==> config.mk <==
export PLATFORM = asap7
export DESIGN_NAME = fifo_flags_flat
export DESIGN_NICKNAME = d
export VERILOG_FILES = /design/src/rtl/fifo_pkg.sv /design/src/rtl/fifo_flags_if.sv /design/src/rtl/fifo_ctrl.sv /design/src/rtl/fifo_flags.sv /design/src/flat_wrapper.sv
export SDC_FILE = /design/constraint.sdc
export NUM_CORES = 1
export LEC_CHECK = 0
export ABC_AREA = 1
export BUFFER_PORTS_ARGS = -buffer_cell BUFx2_ASAP7_75t_R
export CORE_ASPECT_RATIO = 1.2
export CORE_MARGIN = 1.2
export CORE_UTILIZATION = 45
export CORNER = WC
export CTS_CLUSTER_SIZE = 14
export DETAILED_ROUTE_END_ITERATION = 10
export PLACE_DENSITY = 0.66
export REMOVE_ABC_BUFFERS = 1
export SETUP_SLACK_MARGIN = 10.0
export SLEW_MARGIN = 20
export SYNTH_ARGS = -nofsm -noshare
export SYNTH_HDL_FRONTEND = slang
export SYNTH_SLANG_ARGS = --single-unit
==> constraint.sdc <==
# times in ps, capacitances in fF
create_clock -name clk -period 369 [get_ports clk]
set_clock_uncertainty 5 [all_clocks]
set_input_delay 0 -clock clk [delete_from_list [all_inputs] [get_ports clk]]
set_output_delay 0 -clock clk [all_outputs]
set_load 2 [all_outputs]
==> src/rtl/fifo_pkg.sv <==
// Shared constants and elaboration helpers for the fifo_flags FIFO.
// Used by the interface, the control block and the top.
package fifo_pkg;

  localparam int DEF_DATA_WIDTH = 8;
  localparam int DEF_ADDR_WIDTH = 2;

  function automatic int depth_of(input int addr_width);
    return 32'sd1 <<< addr_width;
  endfunction

  function automatic bit thresh_ok(input int addr_width, input int af_thresh, input int ae_thresh);
    int depth;
    depth = depth_of(addr_width);
    return (af_thresh >= 32'sd1) && (af_thresh <= depth) &&
           (ae_thresh >= 32'sd0) && (ae_thresh <= depth - 32'sd1);
  endfunction

endpackage

==> src/rtl/fifo_flags_if.sv <==
// Producer/consumer-side signal bundle of fifo_flags.
// master drives the requests; slave is the FIFO.
interface fifo_flags_if
  import fifo_pkg::*;
#(
  parameter int DATA_WIDTH = DEF_DATA_WIDTH,
  parameter int ADDR_WIDTH = DEF_ADDR_WIDTH
);

  logic                  rd;
  logic                  wr;
  logic [DATA_WIDTH-1:0] w_data;
  logic                  clr_err;
  logic [DATA_WIDTH-1:0] r_data;
  logic                  empty;
  logic                  full;
  logic                  almost_empty;
  logic                  almost_full;
  logic [ADDR_WIDTH:0]   count;
  logic                  overflow;
  logic                  underflow;

  modport master (
    output rd, wr, w_data, clr_err,
    input  r_data, empty, full, almost_empty, almost_full, count, overflow, underflow
  );

  modport slave (
    input  rd, wr, w_data, clr_err,
    output r_data, empty, full, almost_empty, almost_full, count, overflow, underflow
  );

endinterface

==> src/rtl/fifo_ctrl.sv <==
// Pointer, occupancy and flag control for fifo_flags; flags decode only
// from the registered count so rd/wr never reach them combinationally.
module fifo_ctrl
  import fifo_pkg::*;
#(
  parameter int ADDR_WIDTH = DEF_ADDR_WIDTH,
  parameter int AF_THRESH  = 3,
  parameter int AE_THRESH  = 1
) (
  input  logic                  clk,
  input  logic                  reset,
  input  logic                  rd,
  input  logic                  wr,
  input  logic                  clr_err,
  output logic                  do_wr,
  output logic [ADDR_WIDTH-1:0] w_ptr,
  output logic [ADDR_WIDTH-1:0] r_ptr,
  output logic [ADDR_WIDTH:0]   count,
  output logic                  empty,
  output logic                  full,
  output logic                  almost_empty,
  output logic                  almost_full,
  output logic                  overflow,
  output logic                  underflow
);

  localparam int CNT_W = ADDR_WIDTH + 1;
  localparam logic [ADDR_WIDTH-1:0] PTR_ONE = ADDR_WIDTH'(32'd1);
  localparam logic [CNT_W-1:0]      CNT_ONE = CNT_W'(32'd1);
  localparam logic [CNT_W-1:0]      DEPTH_C = CNT_W'(depth_of(ADDR_WIDTH));
  localparam logic [CNT_W-1:0]      AF_C    = CNT_W'(AF_THRESH);
  localparam logic [CNT_W-1:0]      AE_C    = CNT_W'(AE_THRESH);

  logic [ADDR_WIDTH-1:0] w_ptr_q, w_ptr_d;
  logic [ADDR_WIDTH-1:0] r_ptr_q, r_ptr_d;
  logic [CNT_W-1:0]      count_q, count_d;
  logic                  overflow_q, overflow_d;
  logic                  underflow_q, underflow_d;
  logic                  empty_s, full_s, do_wr_s, do_rd_s;

  assign empty_s = (count_q == {CNT_W{1'b0}});
  assign full_s  = (count_q == DEPTH_C);

  // Accept logic, next pointers/count and sticky error flags.
  always_comb begin
    do_wr_s     = wr & (~full_s | rd);
    do_rd_s     = rd & ~empty_s;
    w_ptr_d     = w_ptr_q;
    r_ptr_d     = r_ptr_q;
    count_d     = count_q;
    overflow_d  = overflow_q;
    underflow_d = underflow_q;

    if (do_wr_s) w_ptr_d = w_ptr_q + PTR_ONE;
    else         w_ptr_d = w_ptr_q;
    if (do_rd_s) r_ptr_d = r_ptr_q + PTR_ONE;
    else         r_ptr_d = r_ptr_q;

    case ({do_wr_s, do_rd_s})
      2'b10:   count_d = count_q + CNT_ONE;
      2'b01:   count_d = count_q - CNT_ONE;
      default: count_d = count_q;
    endcase

    // A fresh error on the same edge as clr_err keeps the flag set.
    if (wr & ~do_wr_s)  overflow_d = 1'b1;
    else if (clr_err)   overflow_d = 1'b0;
    else                overflow_d = overflow_q;

    if (rd & empty_s)   underflow_d = 1'b1;
    else if (clr_err)   underflow_d = 1'b0;
    else                underflow_d = underflow_q;
  end

  // Control state registers.
  always_ff @(posedge clk or posedge reset) begin
    if (reset) begin
      w_ptr_q     <= {ADDR_WIDTH{1'b0}};
      r_ptr_q     <= {ADDR_WIDTH{1'b0}};
      count_q     <= {CNT_W{1'b0}};
      overflow_q  <= 1'b0;
      underflow_q <= 1'b0;
    end else begin
      w_ptr_q     <= w_ptr_d;
      r_ptr_q     <= r_ptr_d;
      count_q     <= count_d;
      overflow_q  <= overflow_d;
      underflow_q <= underflow_d;
    end
  end

  assign do_wr        = do_wr_s;
  assign w_ptr        = w_ptr_q;
  assign r_ptr        = r_ptr_q;
  assign count        = count_q;
  assign empty        = empty_s;
  assign full         = full_s;
  assign almost_empty = (count_q <= AE_C);
  assign almost_full  = (count_q >= AF_C);
  assign overflow     = overflow_q;
  assign underflow    = underflow_q;

endmodule

==> src/rtl/fifo_flags.sv <==
// Synchronous first-word-fall-through FIFO with occupancy, threshold flags
// and sticky error flags; storage and read mux here, control in fifo_ctrl.
module fifo_flags
  import fifo_pkg::*;
#(
  parameter int DATA_WIDTH = DEF_DATA_WIDTH,
  parameter int ADDR_WIDTH = DEF_ADDR_WIDTH,
  parameter int AF_THRESH  = 3,
  parameter int AE_THRESH  = 1
) (
  input logic         clk,
  input logic         reset,
  fifo_flags_if.slave bus
);

  localparam int DEPTH = depth_of(ADDR_WIDTH);

  if (!thresh_ok(ADDR_WIDTH, AF_THRESH, AE_THRESH)) begin : g_bad_thresh
    $error("fifo_flags: AF_THRESH/AE_THRESH outside legal range");
  end

  logic [DATA_WIDTH-1:0] mem_q [DEPTH];
  logic                  do_wr_s;
  logic [ADDR_WIDTH-1:0] w_ptr_s;
  logic [ADDR_WIDTH-1:0] r_ptr_s;

  fifo_ctrl #(
    .ADDR_WIDTH (ADDR_WIDTH),
    .AF_THRESH  (AF_THRESH),
    .AE_THRESH  (AE_THRESH)
  ) u_ctrl (
    .clk          (clk),
    .reset        (reset),
    .rd           (bus.rd),
    .wr           (bus.wr),
    .clr_err      (bus.clr_err),
    .do_wr        (do_wr_s),
    .w_ptr        (w_ptr_s),
    .r_ptr        (r_ptr_s),
    .count        (bus.count),
    .empty        (bus.empty),
    .full         (bus.full),
    .almost_empty (bus.almost_empty),
    .almost_full  (bus.almost_full),
    .overflow     (bus.overflow),
    .underflow    (bus.underflow)
  );

  // Storage write port; contents deliberately survive reset.
  always_ff @(posedge clk) begin
    if (do_wr_s) begin
      mem_q[w_ptr_s] <= bus.w_data;
    end
  end

  assign bus.r_data = mem_q[r_ptr_s];

endmodule

==> src/flat_wrapper.sv <==
// flat-port wrapper written by rule: the top's interface ports become plain ports
module fifo_flags_flat import fifo_pkg::*;
#(
  parameter int DATA_WIDTH = DEF_DATA_WIDTH,
  parameter int ADDR_WIDTH = DEF_ADDR_WIDTH,
  parameter int AF_THRESH  = 3,
  parameter int AE_THRESH  = 1
)
  (clk, reset, bus_rd, bus_wr, bus_w_data, bus_clr_err, bus_r_data, bus_empty, bus_full, bus_almost_empty, bus_almost_full, bus_count, bus_overflow, bus_underflow);
  fifo_flags_if #(.DATA_WIDTH(DATA_WIDTH), .ADDR_WIDTH(ADDR_WIDTH)) bus_i ();
  input logic clk;
  input logic reset;
  input wire logic [$bits(bus_i.rd)-1:0] bus_rd;
  input wire logic [$bits(bus_i.wr)-1:0] bus_wr;
  input wire logic [$bits(bus_i.w_data)-1:0] bus_w_data;
  input wire logic [$bits(bus_i.clr_err)-1:0] bus_clr_err;
  output wire logic [$bits(bus_i.r_data)-1:0] bus_r_data;
  output wire logic [$bits(bus_i.empty)-1:0] bus_empty;
  output wire logic [$bits(bus_i.full)-1:0] bus_full;
  output wire logic [$bits(bus_i.almost_empty)-1:0] bus_almost_empty;
  output wire logic [$bits(bus_i.almost_full)-1:0] bus_almost_full;
  output wire logic [$bits(bus_i.count)-1:0] bus_count;
  output wire logic [$bits(bus_i.overflow)-1:0] bus_overflow;
  output wire logic [$bits(bus_i.underflow)-1:0] bus_underflow;
  assign bus_i.rd = bus_rd;
  assign bus_i.wr = bus_wr;
  assign bus_i.w_data = bus_w_data;
  assign bus_i.clr_err = bus_clr_err;
  assign bus_r_data = bus_i.r_data;
  assign bus_empty = bus_i.empty;
  assign bus_full = bus_i.full;
  assign bus_almost_empty = bus_i.almost_empty;
  assign bus_almost_full = bus_i.almost_full;
  assign bus_count = bus_i.count;
  assign bus_overflow = bus_i.overflow;
  assign bus_underflow = bus_i.underflow;
  fifo_flags #(.DATA_WIDTH(DATA_WIDTH), .ADDR_WIDTH(ADDR_WIDTH), .AF_THRESH(AF_THRESH), .AE_THRESH(AE_THRESH)) u_core (.clk(clk), .reset(reset), .bus(bus_i));
endmodule
Word level (Yosys, flattened, before mapping). Memories as Yosys holds them, arrays and structs flattened. Index checks and enable logic that the tools add are counted.

Add/subtract/negate cells: 4. $lt $le $gt $ge: 2. Bitwise operators: 8. Reduce and logical (&&, ||, !) cells: 4. Muxes and demuxes: 6. Eq/ne operators: 3.

Operators with widths (count): $pmux 3 s2 (1); $reduce_bool 2->1 (3); $mux 1 (5); $add 2x1->2 const B (2); $and 1x1->1 (4); $add 3x1->3 const B (1); $eq 3x3->1 const B (1); $ge 3x2->1 const B (1); $le 3x1->1 const B (1); $logic_not 3->1 (1); $not 1->1 (3); $sub 3x1->3 const B (1); $eq 2x1->1 const B (1); $eq 2x2->1 const B (1); $or 1x1->1 (1).

Bits in registers: 9. Input port bits: 13. Bits in writable memories: 32. Memories kept: 1. Logic and storage cells: 33. Output and inout bits: 17.

Memories: u_core.mem_q (words 4, width 8, rd ports 1, clocked after memory_dff 0, write ports 1, line fifo_flags.sv:22) `logic [DATA_WIDTH-1:0] mem_q [DEPTH];`.

Logic depth before layout (Yosys ltp). Gate-level depths: netlist of the first run.

Word-level depth: 7. Mapped depth: 7. Mapped depth without buffers: 7.

Modules after synthesis. A second synthesis of the first run with hierarchy kept.

Cells, all modules: 294. Area, all modules: 37.908 um^2.

By module, submodules not included: fifo_flags (seq. area each 9.331 um^2, times used 1, cells each 231, area an instance 29.627 um^2); fifo_ctrl (seq. area each 3.412 um^2, times used 1, cells each 63, area an instance 8.281 um^2).

Worst setup path before layout of the first run. Ideal clock, no wire load.

Kind: register to register. Start point: register u_core.u_ctrl.count_q[0], in the netlist u_core.u_ctrl.count[0]. End point: memory u_core.mem_q[1][0] (netlist bit). Arrival time: 389.9 ps. Clock period less this slack: 424.8 ps. Required time: 334.1 ps. Stages on the path, launching flop included: 8. Buffers on the path: 1. Setup time: 29.9 ps. Slack: -55.8 ps. Cells stage by stage: DFFASRHQNx1 -> NAND2x2 -> NOR2x2 -> AOI21x1 -> INVx3 -> BUFx6f -> OR3x1 -> NAND2x1.

Word-level cells in the longest chain between the ends: 6.

RTL lines: from (decl) (line fifo_ctrl.sv:36) `logic [CNT_W-1:0] count_q, count_d;`; from (signal assigned) (line fifo_ctrl.sv:80) `count_q <= {CNT_W{1'b0}};`; from (signal assigned) (line fifo_ctrl.sv:86) `count_q <= count_d;`; $eq 3x3->1 (line fifo_ctrl.sv:42) `assign full_s = (count_q == DEPTH_C);`; named net bus_full (line flat_wrapper.sv:19) `output wire logic [$bits(bus_i.full)-1:0] bus_full;`; $not 1->1 (line fifo_ctrl.sv:46) `do_wr_s = wr & (~full_s | rd);`; $or 1x1->1 (line fifo_ctrl.sv:46); $and 1x1->1 (line fifo_ctrl.sv:46); $mux 1 (line fifo_flags.sv:51) `if (do_wr_s) begin`; $mux 1 (implied by the code) (line fifo_flags.sv:52) `mem_q[w_ptr_s] <= bus.w_data;`; to (decl) (line fifo_flags.sv:22).

The timed path passes the listed nets, and every way through them passes these cells.

Worst setup path after layout of the first run.
Start point: register u_core.u_ctrl.count_q[0], in the netlist u_core.u_ctrl.count[0]. End point: memory u_core.mem_q[1][1] (netlist bit).

Word-level cells in the longest chain between the ends: 6.

RTL lines (line): $eq 3x3->1 (fifo_ctrl.sv:42); $not 1->1 (fifo_ctrl.sv:46); $or 1x1->1 (fifo_ctrl.sv:46); $and 1x1->1 (fifo_ctrl.sv:46); $mux 1 (fifo_flags.sv:51); $mux 1 (implied by the code) (fifo_flags.sv:52).

No other way between the ends.

==> metrics.txt, run 1 <==
outcome finished with violations; failing checks negative setup slack; Slew Limit Fails 0; post-route ant nets 0; vias in the first global route 2399; fin util about three fifths; Power Density 17100 nW/um2; gr ovfl total 0; cell accounting for the most synthesized area DFFHQNx1; die height roughly 12 um; Synth Register Bits 41; clk root buf BUFx2; largest net degree at the start of global routing 25; Starting Density 46.6%; fillcell total between 300 and 400; sequential share of the synthesized area 40.9%; Num CTS Buffers 5; IO Port Bufs 29; first-pass GRT wire length 1.09 mm; crit share post-route 103%; Final HPWL DP 448 um; area delta synth->final 32.9%; Place WS -5.90 ps; CTS sink count 41; top cells by area, synth DFFHQNx1, AO21x1, NAND2x1, DFFASRHQNx1, OR3x1; syn avg cell area 0.122 um2; Syn Std Cell Area 31.2 um2; core area 66.9 um2; Synth top area share 29.9%; Worst EP required around 420 ps; Synth Instances 256; critical path data arrival time 433 ps; Routed Wire Length 684 um; commonest non-fill, non-tap cell in the layout BUFx2; n_diodes 0; share of cells above drive strength 1 33.5%; fmax 2640 MHz; routed length per instance 1.64 um; clk slew on worst S/H paths 63 ps; Flop pwr share 32.3%; Slew @ Worst Pin 111 ps; r2r startpoint u_core.u_ctrl.count[0]$_DFFE_PP0P_; clock latency on the worst-skew pair ~83 ps; # IOs 30; DR vias 2488; DRC 0; Max Buffers Root-to-Sink 2; Net Sw Power 0.263 mW; drt pass-1 iters 2; Final setup viols 40; fin cells 418; Fin. Hold Viols 0; dpl cells 368; max cap viols 0; Synth Warn # 1; site row count 33; Slew headroom about two thirds; worst-path fanout max 8; Nets 364; tightest hold margin 9.43 ps; CTS tree done; unrepaired setup endpoints after global routing yes; distinct cell type count after synthesis 22; CP Class reg2reg; worst setup margin -10.3 ps; P_leak 433 nW; total track usage 7.45%; min Tclk post-route ~380 ps; VDD IR max 3.64 mV; CP Launch Type flop; HP Class in2reg; Switching Fraction roughly 37%; clock share of power 10.3%; crit end category flop; die area 115 um2; RD Place Congestion 0.538; Die X 10.0 um; internal power 0.444 mW; Worst Hold Launch bus_wr; most frequent cells in the layout BUFx2, AO21x1, NAND2x1, OR3x1, DFFHQNx1; Logic pwr share 57.4%; CTS H-Tree Depth 2; CP startpoint u_core.u_ctrl.count[0]$_DFFE_PP0P_; DR iter-0 viols 23; drt via density slightly below 6
[what timing repair did]
action / CTS / global route
hold buffers: 29 / 0
setup buffers: 9 / 2
hold endpoints to repair: 46 / 0
gates cloned: 2 / 0
setup endpoints to repair: 45 / 47
gates resized for setup: 32 / 8
pin swaps: 4 / 2
[path summary, 6_finish.rpt]
kind                                                      end  slack (ps)  depth (start not counted)
min                        u_core.u_ctrl.count[1]$_DFFE_PP0P_           9                          7
max reg2reg                      u_core.mem_q[1][1]$_DFFE_PP_         -10                          7
min reg2reg                      u_core.mem_q[2][6]$_DFFE_PP_          88                          2
min in group asynchronous  u_core.u_ctrl.w_ptr[1]$_DFFE_PP0P_          13                          6
max in group asynchronous  u_core.u_ctrl.count[1]$_DFFE_PP0P_         310                          6
max                              u_core.mem_q[1][1]$_DFFE_PP_         -10                          7
[synthesized netlist by cell type]
master,instances
NAND3x1,2
DFFHQNx1,32
BUFx6f,3
NAND2x2,1
INVx1,29
AOI21x1,2
NOR2x1,7
OAI21x1,2
INVx3,1
NAND2x1,47
BUFx2,8
XOR2x2,6
AO21x1,66
AO32x1,2
OA21x2,1
OR3x1,32
INVx2,1
AND4x1,1
TIEHIx1,1
AND2x2,2
DFFASRHQNx1,9
NOR2x2,1
[through the flow]
step / total power [mW] / area, um2 / setup TNS, ps
floorplan: 0.500 / 30.5 / -7268
CTS: 0.701 / 41.0 / -107
detailed placement: 0.591 / 36.1 / -5.90
global route: 0.735 / 41.4 / -797
global placement: 0.590 / 36.1 / 0
finish: 0.708 / 41.4 / -173
[registers in the layout, summed over array words and instances, names as in the netlist]
signal and flops:
u_core.mem_q 32, u_core.u_ctrl.count 3, u_core.u_ctrl.r_ptr 2, u_core.u_ctrl.w_ptr 2
u_core.u_ctrl.overflow 1, u_core.u_ctrl.underflow 1
[final cells by class]
| class | instances | area [um2] | area share, % |
|---|---|---|---|
| tap | 66 | 1.92 | 4.65 |
| multi-input combinational | 172 | 16.1 | 38.8 |
| tie | 9 | 0.394 | 0.951 |
| timing repair buffer | 91 | 7.81 | 18.9 |
| inverter | 31 | 1.47 | 3.56 |
| clock buffer | 7 | 0.919 | 2.22 |
| sequential | 41 | 12.7 | 30.8 |
| clock inverter | 1 | 0.0729 | 0.176 |
[metal layers]
layer,GRT usage [%],wire length [um],vias to the layer above
M2,16.2,258,1346
M6,0,0,0
M7,0,0,-
M1,-,-,1018
M4,1.66,45,19
M3,15.7,355,105
M5,2.39,24,0
[critical path, cell delays in order, from the launching register on]
cell and delay (ps):
DFFASRHQNx1 122, NAND2x2 34, NOR2x2 21, AOI21x1 39, INVx3 30, BUFx6f 37
OR3x1 46, NAND2x1 20
[cell families (layout without fill, tap and decap cells)]
family          Yosys count  in the layout  synth area share [%]
compound gates           73             73                  21.1
xor+xnor                  6              6                  3.09
buf+inv                  42            130                  7.77
flops                    41             41                  40.9
other cells               1              9                 0.140
simple gates             93             93                  27.0
[power by group through the flow]
| stage | Clock (mW) | Sequential, mW | Combinational, mW |
|---|---|---|---|
| 6_report | 0.0732 | 0.228 | 0.406 |
| 3_5_place_dp | 0 | 0.234 | 0.357 |
| 3_3_place_gp | 0 | 0.233 | 0.357 |
| 2_1_floorplan | 0 | 0.236 | 0.263 |
| 4_1_cts | 0.0733 | 0.228 | 0.399 |
| 5_1_grt | 0.0769 | 0.232 | 0.427 |
(Power assumes the default switching activity.)
==> inputs of run 2 (changes only) <==
--- a/config.mk
+++ b/config.mk
@@ -13,10 +13,12 @@
 export CORNER = WC
 export CTS_CLUSTER_SIZE = 14
 export DETAILED_ROUTE_END_ITERATION = 10
-export PLACE_DENSITY = 0.66
+export PLACE_DENSITY = 0.65
 export REMOVE_ABC_BUFFERS = 1
 export SETUP_SLACK_MARGIN = 10.0
 export SLEW_MARGIN = 20
 export SYNTH_ARGS = -nofsm -noshare
 export SYNTH_HDL_FRONTEND = slang
+export SYNTH_HIERARCHICAL = 1
+export SYNTH_MINIMUM_KEEP_SIZE = 0
 export SYNTH_SLANG_ARGS = --single-unit
==> run 2 against run 1 <==
  * The run still ends with negative setup slack unresolved
  * Clock-buffer cell count did not move
  * Register-to-register slack about the same
  * Synthesized area rose by 22%
  * Highest routed layer unchanged
==> metrics.txt, run 2 <==
outcome finished with violations (unchanged); failing checks negative setup slack (unchanged); Fin. Hold Viols 0 (unchanged); Nets 399 (was 364); Synth Register Bits 41 (unchanged); n_diodes 0 (unchanged); r2r endpoint u_core/mem_q[3][7]$_DFFE_PP_ (was u_core.mem_q[1][1]$_DFFE_PP_); worst-path fanout max 8 (unchanged); clk root buf BUFx2 (unchanged); Slowest cell on crit path DFFASRHQNx1 (unchanged); post-route ant nets 0 (unchanged); CTS tree done (unchanged); core area 80.8 um2 (was 66.9 um2); sequential share of the synthesized area 33.6% (was 40.9%); drt via density 5.53 (was 5.95); r2r startpoint u_core/u_ctrl/count[0]$_DFFE_PP0P_ (was u_core.u_ctrl.count[0]$_DFFE_PP0P_); # IOs 30 (unchanged); largest net degree at the start of global routing 26 (was 25); Worst Hold Launch bus_w_data[7] (was bus_wr); first-pass GRT wire length 1.08 mm (was 1.09 mm); largest reg by FF count u_core/mem_q (was u_core.mem_q); critical path data arrival time 432 ps (was 433 ps); DRC 0 (unchanged); Synth Instances 294 (was 256); FFs w/ async S/R, synth 22.0% (unchanged); syn avg cell area 0.129 um2 (was 0.122 um2); Slew @ Worst Pin 119 ps (was 111 ps); total track usage 6.29% (was 7.45%); CP Launch Type flop (unchanged); commonest non-fill, non-tap cell in the layout BUFx2 (unchanged); gr ovfl total 0 (unchanged); unrepaired setup endpoints after global routing yes (unchanged); top cells by area, synth DFFHQNx1, OAI21x1, NOR2x1, DFFASRHQNx1, NAND3x1 (was DFFHQNx1, AO21x1, NAND2x1, DFFASRHQNx1, OR3x1); max reg flops 32 (unchanged); Final TNS setup -148 ps (was -173 ps); fin util 59.5% (was 61.9%); die height 12.5 um (was 11.5 um); dominant cell by count in the synthesized netlist OAI21x1 (was AO21x1); Die X 10.8 um (was 10.0 um); Top FF cell, synth DFFHQNx1 (unchanged); CTS H-Tree Depth 2 (unchanged); VDD IR max 4.00 mV (was 3.64 mV); Worst Hold End u_core/mem_q[2][7]$_DFFE_PP_ (was u_core.u_ctrl.count[1]$_DFFE_PP0P_); Critical Path, Cell by Cell NAND2x2, NOR2x2, AOI21x1, BUFx6f, NAND2x2, INVx3, NAND2x2, OAI21x1 (was NAND2x2, NOR2x2, AOI21x1, INVx3, BUFx6f, OR3x1, NAND2x1); routed length per instance 1.42 um (was 1.64 um); worst reg2reg path depth 8 (was 7); vias in the first global route 2542 (was 2399); Synth Warn # 34 (was 1); drt pass-1 iters 3 (was 2); clk slew on worst S/H paths 60 ps (was 63 ps); IO Port Bufs 29 (unchanged); Num CTS Buffers 5 (unchanged); crit share post-route 103% (about the same); Worst EP required 422 ps (was 423 ps); DR iter-0 viols 31 (was 23); CTS sink count 41 (unchanged); RD Place Congestion 0.547 (was 0.538); Synth top area share 24.6% (was 29.9%); cell mode on critical path NAND2x2; cell accounting for the most synthesized area DFFHQNx1 (unchanged); fmax 2640 MHz (about the same); Max Buffers Root-to-Sink 2 (unchanged); site row count 36 (was 33); P_leak 481 nW (was 433 nW); distinct cell type count after synthesis 28 (was 22); Routed Wire Length 651 um (was 684 um); DR vias 2536 (was 2488); most frequent cells after synthesis OAI21x1, INVx1, NOR2x1, DFFHQNx1, NAND3x1 (was AO21x1, NAND2x1, DFFHQNx1, OR3x1, INVx1); share of cells above drive strength 1 38.0% (was 33.5%); min Tclk post-route 379 ps (about the same); CP Class reg2reg (unchanged); Starting Density 46.9% (was 46.6%); Final HPWL DP 467 um (was 448 um); Final setup viols 27 (was 40); max cap viols 0 (unchanged); most frequent cells in the layout BUFx2, OAI21x1, INVx1, NOR2x1, DFFHQNx1 (was BUFx2, AO21x1, NAND2x1, OR3x1, DFFHQNx1); worst reg2reg setup slack -10 ps (about the same); Slew Limit Fails 0 (unchanged); die area 134 um2 (was 115 um2); Power Density 15700 nW/um2 (was 17100 nW/um2); Slew headroom 62.8% (was 65.3%); area delta synth->final 27.0% (was 32.9%); max incr delay on CP 116 ps (was 122 ps); HP Class in2reg (unchanged); worst setup margin -10.3 ps (about the same); clock latency on the worst-skew pair 81 ps (was 83 ps); Syn Std Cell Area 37.9 um2 (was 31.2 um2); crit end category flop (unchanged); Hold Crit Depth 5 (was 7)
==> run 2: cell types whose count changed after synthesis, sizes merged, moves of 3 or more <==
cell and change:
AO21 -65, OAI21 +64, NOR2 +38, INV +34, OR3 -32, NAND2 -20, NAND3 +16, BUF +3
==> run 2: critical path: cells and delay by family, from the launching register on <==
family / cells / cell delay (ps)
AO/OA/AOI/OAI: 2 / 62
AND/OR/NAND/NOR: 4 / 108
flip-flops: 1 / 116
buffers and inverters: 2 / 63
==> run 2: worst max-delay path by stage <==
stage	start	end	slack, ps
5_1_grt	u_core/u_ctrl/r_ptr[0]$_DFFE_PP0P_	bus_r_data[6]	-25
6_report	u_core/u_ctrl/count[0]$_DFFE_PP0P_	u_core/mem_q[3][7]$_DFFE_PP_	-10
3_5_place_dp	u_core/u_ctrl/count[1]$_DFFE_PP0P_	u_core/mem_q[1][2]$_DFFE_PP_	0.6
3_3_place_gp	u_core/u_ctrl/count[1]$_DFFE_PP0P_	u_core/u_ctrl/count[2]$_DFFE_PP0P_	4
2_1_floorplan	u_core/u_ctrl/w_ptr[1]$_DFFE_PP0P_	u_core/mem_q[1][0]$_DFFE_PP_	-198
4_1_cts	u_core/u_ctrl/count[0]$_DFFE_PP0P_	u_core/mem_q[1][1]$_DFFE_PP_	-11
==> run 2: cells by family after synthesis <==
logic type      share of synthesized area, %
flops                                   33.6
xor+xnor                                3.00
other cells                            0.115
simple gates                            28.5
buf+inv                                 13.0
compound gates                          21.8
==> run 2: timing repair <==
action,in CTS,in global routing
pin swaps,10,11
setup endpoints to repair,46,48
gates resized for setup,26,17
hold endpoints to repair,47,0
setup buffers,1,2
hold buffers,36,0
==> run 2: metrics by stage <==
stage	hold slack [ps]	area (um2)	power (mW)	setup WS (ps)	std cells
floorplan	-3.48	36.4	0.566	-198	288
global placement	31.5	42.7	0.661	3.99	412
detailed placement	31.7	42.7	0.664	0.603	412
CTS	0.716	47.1	0.747	-10.9	457
global route	0.0778	48.1	0.790	-24.6	459
finish	3.65	48.1	0.757	-10.3	459
==> run 2: report_power, final <==
group / switching [mW] / internal (mW) / total [mW]
combinational: 0.283 / 0.193 / 0.476
sequential: 0.0325 / 0.191 / 0.224
clock: 0.0344 / 0.0228 / 0.0572
==> run 2: layer usage <==
layer | wire (um) | global-route usage, % | vias to the layer above
M3 | 350 | 14.1 | 55
M2 | 247 | 12.4 | 1395
M1 | - | - | 1063
M4 | 32 | 1.85 | 23
M5 | 21 | 1.87 | 0
M7 | 0 | 0 | -
M6 | 0 | 0 | 0
==> run 2: layout make-up <==
type                       count  area, um2
fill                         434       32.7
multi-input combinational    173       21.2
sequential                    41       12.7
timing repair buffer          91       7.84
inverter                      65       3.16
tap                           72       2.10
clock buffer                   7      0.642
tie                            9      0.394
clock inverter                 1     0.0729
==> inputs of run 3 (changes only) <==
--- a/config.mk
+++ b/config.mk
@@ -13,6 +13,7 @@
 export CORNER = WC
 export CTS_CLUSTER_SIZE = 14
 export DETAILED_ROUTE_END_ITERATION = 10
+export GPL_TIMING_DRIVEN = 0
 export PLACE_DENSITY = 0.65
 export REMOVE_ABC_BUFFERS = 1
 export SETUP_SLACK_MARGIN = 10.0
==> run 3 against run 2 <==
  * The flow still finishes with violations (negative setup slack)
  * Setup slack got worse by 9.9 ps
  * Critical path depth is the same
  * Total power up 0.82%
  * First-iteration DRC count decreased by 6.5%
  * Global-route usage grew 0.28 points
  * Clock power is 16% lower
  * Clock-buffer cell count unchanged
  * Cell count fell by 0.22%
  * Routed wire length up 3.8%
  * Largest cell class unchanged
==> metrics.txt, run 3 (same netlist as run 2, synthesis figures left out) <==
outcome finished with violations (unchanged); failing checks negative setup slack (unchanged); routed length per instance 1.48 um (was 1.42 um); core area 80.8 um2 (unchanged); Die X 10.8 um (unchanged); Slew headroom 63.5% (was 62.8%); post-route ant nets 0 (unchanged); max reg flops 32 (unchanged); max cap viols 0 (unchanged); clock latency on the worst-skew pair 81 ps (about the same); Worst Hold Launch bus_w_data[0] (was bus_w_data[7]); Final setup viols 43 (was 27); worst reg2reg path depth 8 (unchanged); area delta synth->final 28.6% (was 27.0%); Max Buffers Root-to-Sink 2 (unchanged); DR vias 2541 (was 2536); site row count 36 (unchanged); VDD IR max 3.90 mV (was 4.00 mV); # IOs 30 (unchanged); drt pass-1 iters 2 (was 3); r2r startpoint u_core/u_ctrl/count[0]$_DFFE_PP0P_ (unchanged); worst-path fanout max 8 (unchanged); largest reg by FF count u_core/mem_q (unchanged); CP Launch Type flop (unchanged); Fin. Hold Viols 0 (unchanged); HP Class in2reg (unchanged); largest net degree at the start of global routing 26 (unchanged); Power Density 15700 nW/um2 (about the same); die area 134 um2 (unchanged); CTS H-Tree Depth 2 (unchanged); clk root buf BUFx2 (unchanged); most frequent cells in the layout BUFx2, OAI21x1, INVx1, NOR2x1, DFFHQNx1 (unchanged); worst reg2reg setup slack -20 ps (was -10 ps); unrepaired setup endpoints after global routing yes (unchanged); CTS tree done (unchanged); DRC 0 (unchanged); drt via density 5.55 (was 5.53); DR iter-0 viols 29 (was 31); r2r endpoint u_core/mem_q[1][1]$_DFFE_PP_ (was u_core/mem_q[3][7]$_DFFE_PP_); gr ovfl total 0 (unchanged); P_leak 494 nW (was 481 nW); Final HPWL DP 422 um (was 467 um); Routed Wire Length 676 um (was 651 um); RD Place Congestion 0.526 (was 0.547); Slew Limit Fails 0 (unchanged); commonest non-fill, non-tap cell in the layout BUFx2 (unchanged); Num CTS Buffers 5 (unchanged); critical path data arrival time 442 ps (was 432 ps); first-pass GRT wire length 1.13 mm (was 1.08 mm); Hold Crit Depth 5 (unchanged); Starting Density 46.9% (unchanged); tightest hold margin 7.55 ps (was 3.65 ps); worst setup margin -20.2 ps (was -10.3 ps); min Tclk post-route 389 ps (was 379 ps); fmax 2570 MHz (was 2640 MHz); IO Port Bufs 29 (unchanged); Final TNS setup -501 ps (was -148 ps); vias in the first global route 2485 (was 2542); crit end category flop (unchanged); crit share post-route 105% (was 103%); Worst Hold End u_core/mem_q[0][0]$_DFFE_PP_ (was u_core/mem_q[2][7]$_DFFE_PP_); clk slew on worst S/H paths 58 ps (was 60 ps); Nets 398 (was 399); n_diodes 0 (unchanged); total track usage 6.57% (was 6.29%); CP Class reg2reg (unchanged); die height 12.5 um (unchanged); Worst EP required 421 ps (was 422 ps); Slew @ Worst Pin 117 ps (was 119 ps); fin util 60.3% (was 59.5%); share of cells above drive strength 1 37.6% (was 38.0%); CTS sink count 41 (unchanged); Design Power 0.763 mW (was 0.757 mW)
[run 3: cell types whose count changed in the layout (fill, tap and decap cells not counted), sizes merged]
| cell | delta |
|---|---|
| BUF | -1 |
[run 3: critical path, stage by stage (launching register included)]
cell and delay (ps):
DFFASRHQNx1 119, NAND2x2 33, NOR2x2 21, AOI21x1 37
BUFx3 41, NAND2x2 21, INVx3 25, NAND2x2 34
OAI21x1 26
[run 3: repair_timing]
item,CTS,global route
gates resized for setup,38,6
hold endpoints to repair,45,4
setup buffers,24,1
endpoints found under the setup margin,45,47
pin swaps,11,12
hold buffers,28,4
gates cloned,1,1
[run 3: cell type report]
cell class              instances  area (um2)
fillers                       446        32.1
multi-input cells             173        21.4
flip-flops and latches         41        12.7
repair buffers                 90        8.31
inverters                      65        3.27
well taps                      72        2.10
clock buffers                   7       0.510
tie cells                       9       0.394
clock inverters                 1      0.0437
[run 3: power breakdown]
group | leakage (nW) | internal (mW) | switching (mW)
logic | 371 | 0.202 | 0.286
clock network | 6.95 | 0.0154 | 0.0326
registers | 116 | 0.191 | 0.0354
total | 494 | 0.409 | 0.354
[run 3: worst max path at each step]
stage,startpoint,endpoint,cells past startpoint
finish,u_core/u_ctrl/count[0]$_DFFE_PP0P_,u_core/mem_q[1][1]$_DFFE_PP_,8
global placement,u_core/u_ctrl/w_ptr[1]$_DFFE_PP0P_,u_core/mem_q[1][7]$_DFFE_PP_,4
CTS,u_core/u_ctrl/count[0]$_DFFE_PP0P_,u_core/mem_q[1][1]$_DFFE_PP_,8
floorplan,u_core/u_ctrl/w_ptr[1]$_DFFE_PP0P_,u_core/mem_q[1][0]$_DFFE_PP_,4
detailed placement,u_core/u_ctrl/count[0]$_DFFE_PP0P_,u_core/mem_q[2][3]$_DFFE_PP_,7
global route,u_core/u_ctrl/count[0]$_DFFE_PP0P_,u_core/mem_q[1][7]$_DFFE_PP_,8
[run 3: through the flow]
stage          cell area (um2)  setup WS, ps  instances
2_1_floorplan             36.4          -198        288
3_3_place_gp              40.6          -301        389
4_1_cts                   48.0         -21.5        452
3_5_place_dp              41.0          -135        391
5_1_grt                   48.7         -35.0        458
6_report                  48.7         -20.2        458
[run 3: layer usage]
layer  wire, um  vias to the layer above  share of wire [%]  global-route usage, %
M7            0                        -                  0                      0
M6            0                        0                  0                      0
M5           25                        0                3.7                   1.91
M4           38                       23                5.6                   1.88
M3          357                       84                 53                   14.5
M2          255                     1374                 38                   13.5
M1            -                     1060                  -                      -
